File: config.mk
export PLATFORM = asap7
export DESIGN_NAME = dual_fetch_queue
export DESIGN_NICKNAME = d
export VERILOG_FILES = /design/src/rtl/dual_fetch_queue.sv
export SDC_FILE = /design/constraint.sdc
export NUM_CORES = 2
export LEC_CHECK = 0
export BUFFER_PORTS_ARGS = -buffer_cell BUFx2_ASAP7_75t_R
export CAP_MARGIN = 20
export CELL_PAD_IN_SITES_DETAIL_PLACEMENT = 0
export CELL_PAD_IN_SITES_GLOBAL_PLACEMENT = 2
export CORE_ASPECT_RATIO = 1.75
export CORE_UTILIZATION = 35
export CORNER = TC
export DETAILED_ROUTE_END_ITERATION = 6
export PLACE_DENSITY_LB_ADDON = 0.1
export SKIP_LAST_GASP = 1
export SLEW_MARGIN = 20
export SYNTH_ARGS = -nofsm -noshare
export SYNTH_HDL_FRONTEND = slang
export SYNTH_SLANG_ARGS = --single-unit
File: constraint.sdc
# times in ps, capacitances in fF
create_clock -name clk -period 385 [get_ports clk]
set_input_delay 77 -clock clk [delete_from_list [all_inputs] [get_ports clk]]
set_output_delay 77 -clock clk [all_outputs]
set_load 2 [all_outputs]
File: src/rtl/dual_fetch_queue.sv
// Two-wide instruction fetch queue: fetches pc/pc+4 each cycle into a circular
// buffer and presents the two oldest entries to the dual decoders.
module dual_fetch_queue #(
  parameter int unsigned DEPTH    = 8,
  parameter logic [63:0] RESET_PC = 64'h0
) (
  input  logic                    clk,
  input  logic                    rst_n,
  output logic [63:0]             imem_addr0,
  output logic [63:0]             imem_addr1,
  input  logic [31:0]             imem_data0,
  input  logic [31:0]             imem_data1,
  input  logic                    redirect_valid,
  input  logic [63:0]             redirect_pc,
  input  logic [1:0]              deq_count,
  output logic                    out_valid0,
  output logic                    out_valid1,
  output logic [31:0]             out_instr0,
  output logic [31:0]             out_instr1,
  output logic [63:0]             out_pc0,
  output logic [63:0]             out_pc1,
  output logic [$clog2(DEPTH):0]  occupancy
);
  localparam int unsigned PW = $clog2(DEPTH);
  localparam int unsigned CW = PW + 1;

  logic [63:0]   pc;
  logic [PW-1:0] head, tail, head1, tail1;
  logic [CW-1:0] count, count_next;
  logic [31:0]   instr [DEPTH];
  logic [63:0]   epc   [DEPTH];
  logic          fetch_en;
  logic [1:0]    deq_req, deq_eff;
  logic          unused_pc_lsbs;

  // Fetch space is judged on the start-of-cycle count; a same-cycle pop does not help.
  always_comb begin
    fetch_en       = (CW'(DEPTH) - count) >= CW'(2);
    deq_req        = (deq_count == 2'd3) ? 2'd2 : deq_count;
    deq_eff        = (count < CW'(deq_req)) ? count[1:0] : deq_req;
    count_next     = count + (fetch_en ? CW'(2) : '0) - CW'(deq_eff);
    head1          = head + PW'(1);
    tail1          = tail + PW'(1);
    unused_pc_lsbs = ^redirect_pc[1:0];
  end

  always_ff @(posedge clk or negedge rst_n) begin
    if (!rst_n) begin
      pc    <= RESET_PC;
      head  <= '0;
      tail  <= '0;
      count <= '0;
    end else if (redirect_valid) begin
      pc    <= {redirect_pc[63:2], 2'b00};
      head  <= '0;
      tail  <= '0;
      count <= '0;
    end else begin
      head  <= head + PW'(deq_eff);
      count <= count_next;
      if (fetch_en) begin
        tail <= tail + PW'(2);
        pc   <= pc + 64'd8;
      end
    end
  end

  // Entry storage needs no reset: slots beyond count are masked on the outputs.
  always_ff @(posedge clk) begin
    if (!redirect_valid && fetch_en) begin
      instr[tail]  <= imem_data0;
      epc[tail]    <= pc;
      instr[tail1] <= imem_data1;
      epc[tail1]   <= pc + 64'd4;
    end
  end

  always_comb begin
    imem_addr0 = pc;
    imem_addr1 = pc + 64'd4;
    occupancy  = count;
    out_valid0 = count >= CW'(1);
    out_valid1 = count >= CW'(2);
    out_instr0 = out_valid0 ? instr[head]  : '0;
    out_pc0    = out_valid0 ? epc[head]    : '0;
    out_instr1 = out_valid1 ? instr[head1] : '0;
    out_pc1    = out_valid1 ? epc[head1]   : '0;
  end
endmodule
# Word level (Yosys, flattened, before mapping)
# Memories as Yosys holds them, arrays and structs flattened.
# Index checks and enable logic that the tools add are counted.
word_totals:
  ff_bits: 74
  ramBits: 768
  in_bits: 133
  output_inout_bits: 326
  wordCells: 38
  memories: 2
op_classes:
  add_sub_neg: 9
  magnitude_cmp: 4
  n_eq_ne: 1
  muxes: 15
  reduce_logical: 3
memory_table:
  columns: ["name", "depth", "width", "read_ports", "rd_clocked_by_memory_dff", "write_ports", "line_no", "source"]
  rows:
  - ["epc", 8, 64, 2, 0, 2, "31", "logic [63:0] epc [DEPTH];"]
  - ["instr", 8, 32, 2, 0, 2, "30", "logic [31:0] instr [DEPTH];"]
op_table:
  columns: ["cell", "n"]
  rows:
  - ["64-bit 2-to-1 mux", 4]
  - ["64-bit by 3-bit adder with 64-bit output (second input constant)", 1]
  - ["64-bit by 4-bit adder with 64-bit output (second input constant)", 1]
  - ["32-bit 2-to-1 mux", 2]
  - ["3-bit 2-to-1 mux", 3]
  - ["4-bit by 2-bit >= comparator with 1-bit output (second input constant)", 2]
  - ["3-bit by 1-bit adder with 3-bit output (second input constant)", 2]
  - ["2-bit 2-to-1 mux", 3]
  - ["4-bit by 2-bit adder with 4-bit output", 1]
  - ["4-bit by 1-bit >= comparator with 1-bit output (second input constant)", 1]
  - ["4-bit by 2-bit < comparator with 1-bit output", 1]
  - ["4-bit 2-to-1 mux", 1]
  - ["4-bit by 2-bit subtractor with 4-bit output", 1]
  - ["4-bit subtractor (first input constant)", 1]
  - ["3-bit by 2-bit adder with 3-bit output", 1]
  - ["3-bit by 2-bit adder with 3-bit output (second input constant)", 1]
  - ["2-bit equality test (second input constant)", 1]
  - ["1-bit 2-to-1 mux", 2]
  - ["2-bit nonzero test", 1]
  - ["1-bit logical AND", 1]
  - ["1-bit zero test", 1]

# Depth between registers and ports, before layout
depth:
  ltp_word: 6
  ltp_mapped: 12
  depth_no_buf: 10

# Worst setup path before layout
# No wires, ideal clock.
synth_path:
  path_kind: "reg-to-reg"
  startpoint: "register count[2] (netlist: occupancy[2])"
  endpoint: "register count[3] (netlist: occupancy[3])"
  setup_ps: 18.8
  arrival_ps: 430.6
  required_ps: 366.2
  setup_slack_ps: -64.3
  path_stages_with_launch: 13
  n_path_buf: 3
  period_less_slack_ps: 449.3
  cell_sequence: "DFFASRHQNx1 > INVx1 > OR4x1 > NAND2x1 > BUFx2 > BUFx2 > BUFx2 > OA21x2 > AOI21x1 > FAx1 > XNOR2x2 > XNOR2x2 > AND2x2"
synth_via:
  elab_chain_cells: 6
  word_cells_on_any_way: 8
  cone_classes: "3 x add/sub; 2 x order compare; 3 x mux"
synth_lines:
  columns: ["item", "line_no", "source"]
  rows:
  - ["start: declaration", "29", "logic [CW-1:0] count, count_next;"]
  - ["start signal: assignment", "60", "count <= count_next;"]
  - ["4-bit subtractor", "38", "fetch_en = (CW'(DEPTH) - count) >= CW'(2);"]
  - ["4-bit by 2-bit >= comparator with 1-bit output", "38", null]
  - ["2-bit 2-to-1 mux", "41", "count_next = count + (fetch_en ? CW'(2) : '0) - CW'(deq_eff);"]
  - ["4-bit by 2-bit adder with 4-bit output", "41", null]
  - ["4-bit by 2-bit subtractor with 4-bit output (*)", "41", null]
  - ["4-bit 2-to-1 mux (*)", "53", "end else if (redirect_valid) begin"]
# Mark *: on every way between the ends. The rest lies on a longest branch, timed or not.
# A chain may end at the register's enable or synchronous reset.

# Worst setup path after layout
layout_path:
  startpoint: "register pc[40] (netlist: imem_addr0[40])"
  endpoint: "output port imem_addr1[53]"
layout_via:
  elab_chain_cells: 1
layout_lines:
  columns: ["item", "line_no", "source"]
  rows:
  - ["start: declaration", "27", "logic [63:0] pc;"]
  - ["start signal: assignment", "54", "pc <= {redirect_pc[63:2], 2'b00};"]
  - ["start signal: assignment", "63", "pc <= pc + 64'd8;"]
  - ["64-bit by 3-bit adder with 64-bit output", "80", "imem_addr1 = pc + 64'd4;"]
  - ["end: declaration", "10", "output logic [63:0] imem_addr1,"]
# Every way passes these cells.

==> flow_metrics.py <==
metrics = {
    "run_status": {
        "run_status": "finished, violations left",
        "violations": "setup timing",
    },
    "floorplan": {
        "io_pins": 459,
        "die_h_um": 60.9,
        "core_area_sq_um": 1970,
        "num_rows": 217,
        "dieArea_sq_um": 2170,
        "die_x_um": 35.7,
        "initial_core_util": 0.353,
    },
    "cts": {
        "cts_tree": "done",
        "cts_max_path_buffers": 3,
        "cts.clk_slew.worst_paths_ps": 24,
        "ctsHtreeMaxLevel": 2,
        "ctsRootBufferMaster": "BUFx16f",
        "clock-sinks": 823,
        "worstSkewPairLatency_ps": 100,
        "cts_made_buffers": 47,
    },
    "worst_setup_path": {
        "cp_max_fo": 5,
        "path_common_cell": "OR4x1",
        "crit_buf_inv": 2,
        "crit_slowest_cell": "DFFASRHQNx1",
        "slowest_delay_ps": 73,
        "crit_required_ps": 308,
        "worstSetupPathType": "reg2out",
        "crit_family": "simple AND/OR/NAND/NOR gates",
        "worstSetupStartpointType": "flop",
        "worstPathCellList": "OR4x1, OR4x1, OR5x1, BUFx6f, OR3x1, XNOR2x1, BUFx3",
        "r2r_setup_slack_ps": -74,
        "end_kind": "output port",
        "cp.arrival_ps": 448,
    },
    "synthesis": {
        "ys_ff_latch": 823,
        "synth_flop_cell": "DFFHQNx1",
        "yosys-top-cells-count": "AO21x1 (794), DFFHQNx1 (752), NAND2x1 (603)",
        "yosys.area.top_type_share": 0.316,
        "ys_seq_area_frac": 0.355,
        "ys_async_sr_fraction": 0.0863,
        "synth_top_area_cell": "DFFHQNx1",
        "yosysMostFrequentCell": "AO21x1",
        "ys_types": 36,
        "synthTopCellsByArea": "DFFHQNx1 (32%), AO21x1 (10%), OA211x2 (8.4%)",
        "ys_warn_count": 1,
        "syn_avg_cell_area_sq_um": 0.118,
        "syn-instance-count": 5864,
        "syn-cell-area_sq_um": 694,
    },
    "detailed_routing": {
        "vias": 60800,
        "wirelength_um": 28000,
        "drtAntennaViolNets": 0,
        "wl_m4_um": 2490,
        "first_pass_iters": 6,
        "wl_m2_um": 10100,
        "wl_m3_um": 14700,
        "drt_iter0_drc": 1244,
        "wl_per_cell_um": 3.78,
        "drc": 0,
        "viasPerCell": 8.23,
    },
    "grt": {
        "grt_max_degree": 83,
        "grt_pass1_vias": 52100,
        "grt_usage": 0.145,
        "grt_pass1_wl_um": 37000,
        "gr-total-overflow": 0,
    },
    "cells_and_area": {
        "antenna_cells": 0,
        "nets": 6949,
        "area_delta_synth_final_pct": 25.0,
        "fillers": 10500,
        "layout-drive-gt1-share": 0.435,
        "fin_area_sq_um": 867,
    },
    "pwr": {
        "powerDensity_nw_per_um2": 24100,
        "vdd_drop_max_mv": 5.96,
        "total_power_mw": 20.9,
        "power_leakage_nw": 869,
    },
    "sta": {
        "final-setup-viol-count": 413,
        "fmax_ghz": 1.91,
        "fin_ws_ps": -140,
        "skew_ps": 16.3,
        "relSlewSlack": 0.301,
        "hold_viol": 0,
        "fin_crit_ps": 525,
        "tns_ps": -30701,
        "report.final.slew_viol_count": 0,
        "rsz0062_at_grt": "true",
        "fin_crit_sh": 1.36,
        "worst-slew-pin-transition_ps": 224,
    },
    "placed_design": {
        "post-dp-hpwl_um": 18200,
        "numPortBuffers": 448,
        "dpl_cell_area_sq_um": 765,
        "place_congestion": 0.597,
    },
    "min_path": {
        "holdCritPathClass": "in2reg",
    },
    "job": {
        "max-cap-violations": 0,
    },
}
==> worst reg2reg max path, stage by stage (launching register included) <==
cell and delay (ps):
DFFASRHQNx1 76, INVx2 28, OR4x1 34, NAND2x1 18
BUFx3 30, OR4x1 55, BUFx24 36, BUFx24 32
NAND2x1 108, OA21x2 27
==> cell type report <==
| class | count | area (sq um) | share of cell area |
|---|---|---|---|
| Multi-Input combinational cell | 3935 | 385 | 0.444 |
| Sequential cell | 823 | 246 | 0.284 |
| Timing Repair Buffer | 1400 | 168 | 0.193 |
| Clock buffer | 75 | 23.9 | 0.0276 |
| Inverter | 525 | 23.5 | 0.0271 |
| Tap cell | 543 | 15.8 | 0.0183 |
| Tie cell | 79 | 3.46 | 0.00399 |
| Clock inverter | 8 | 0.962 | 0.00111 |
| Timing Repair inverter | 3 | 0.394 | 0.000454 |
==> timing repair <==
| action | 4_1_cts | 5_1_grt |
|---|---|---|
| endpoints found under the hold margin | 165 | 0 |
| setup buffers | 121 | 82 |
| gates resized for setup | 588 | 331 |
| pin swaps | 167 | 173 |
| gates cloned | 90 | 34 |
| hold buffers | 94 | 0 |
| endpoints found under the setup margin | 342 | 588 |
==> per-layer routing <==
metal,track usage,part of all wire,up-vias
M1,-,-,21700
M2,0.310,0.36,35200
M3,0.331,0.53,3592
M4,0.0366,0.089,344
M5,0.0204,0.021,0
M6,0,0,0
M7,0,0,-
==> cell families after synthesis <==
logic type	after synthesis	share of synthesized area
flops	823	0.355
compound gates	1893	0.283
fa+ha+maj	2	0.000588
simple gates	1982	0.253
other cells	2	0.000126
xor+xnor	57	0.0132
buf+inv	1105	0.0946
==> path summary, 6_finish.rpt <==
kind	depth (start not counted)	start	end
setup reg to reg	9	occupancy[2]	epc[4][7]
setup / recovery	7	imem_addr0[40]	imem_addr1[53]
min in group asynchronous	3	rst_n	imem_addr0[24]
hold reg to reg	2	instr[7][31]	instr[7][31]
hold / removal	3	redirect_pc[41]	imem_addr0[41]
max in group asynchronous	3	rst_n	imem_addr0[63]
==> placed cells by master, fill, tap and decap left out, types with 50 or more instances in the layout <==
cell	instances
AND2x2	359
AND3x1	70
TIEHIx1	71
OA211x2	500
OR4x1	66
OAI21x1	50
DFFASRHQNx1	71
BUFx12f	167
NOR2x1	323
OA22x2	52
DFFHQNx1	752
BUFx2	367
BUFx6f	257
NAND2x1	598
BUFx3	528
AO21x1	794
OA21x2	397
OR3x1	423
INVx1	515
XNOR2x2	51
==> state kept, by name (all words and copies together), names as in the netlist <==
signal,flops
tail,2
head,3
occupancy,4
epc,496
imem_addr0,62
instr,256
==> metrics by stage <==
| step | hold slack, ps | util | std cells | setup WS (ps) |
|---|---|---|---|---|
| after floorplan | 55.8 | - | 5941 | -48.1 |
| after global placement | 67.3 | 0.389 | 6910 | -63.6 |
| after detailed placement | 67.7 | 0.389 | 6910 | -64.5 |
| after CTS | 0.234 | 0.430 | 7296 | -157 |
| after global routing | 9.03 | 0.440 | 7391 | -152 |
| final | 17.9 | 0.440 | 7391 | -140 |
==> where the power goes <==
part | total (mW) | leakage, nW | internal [mW] | switching [mW]
Sequential | 5.71 | 184 | 4.71 | 1.00
Combinational | 12.8 | 646 | 7.11 | 5.69
Clock | 2.36 | 38.9 | 1.38 | 0.984
Total | 20.9 | 869 | 13.2 | 7.67
(Power assumes the default switching activity.)
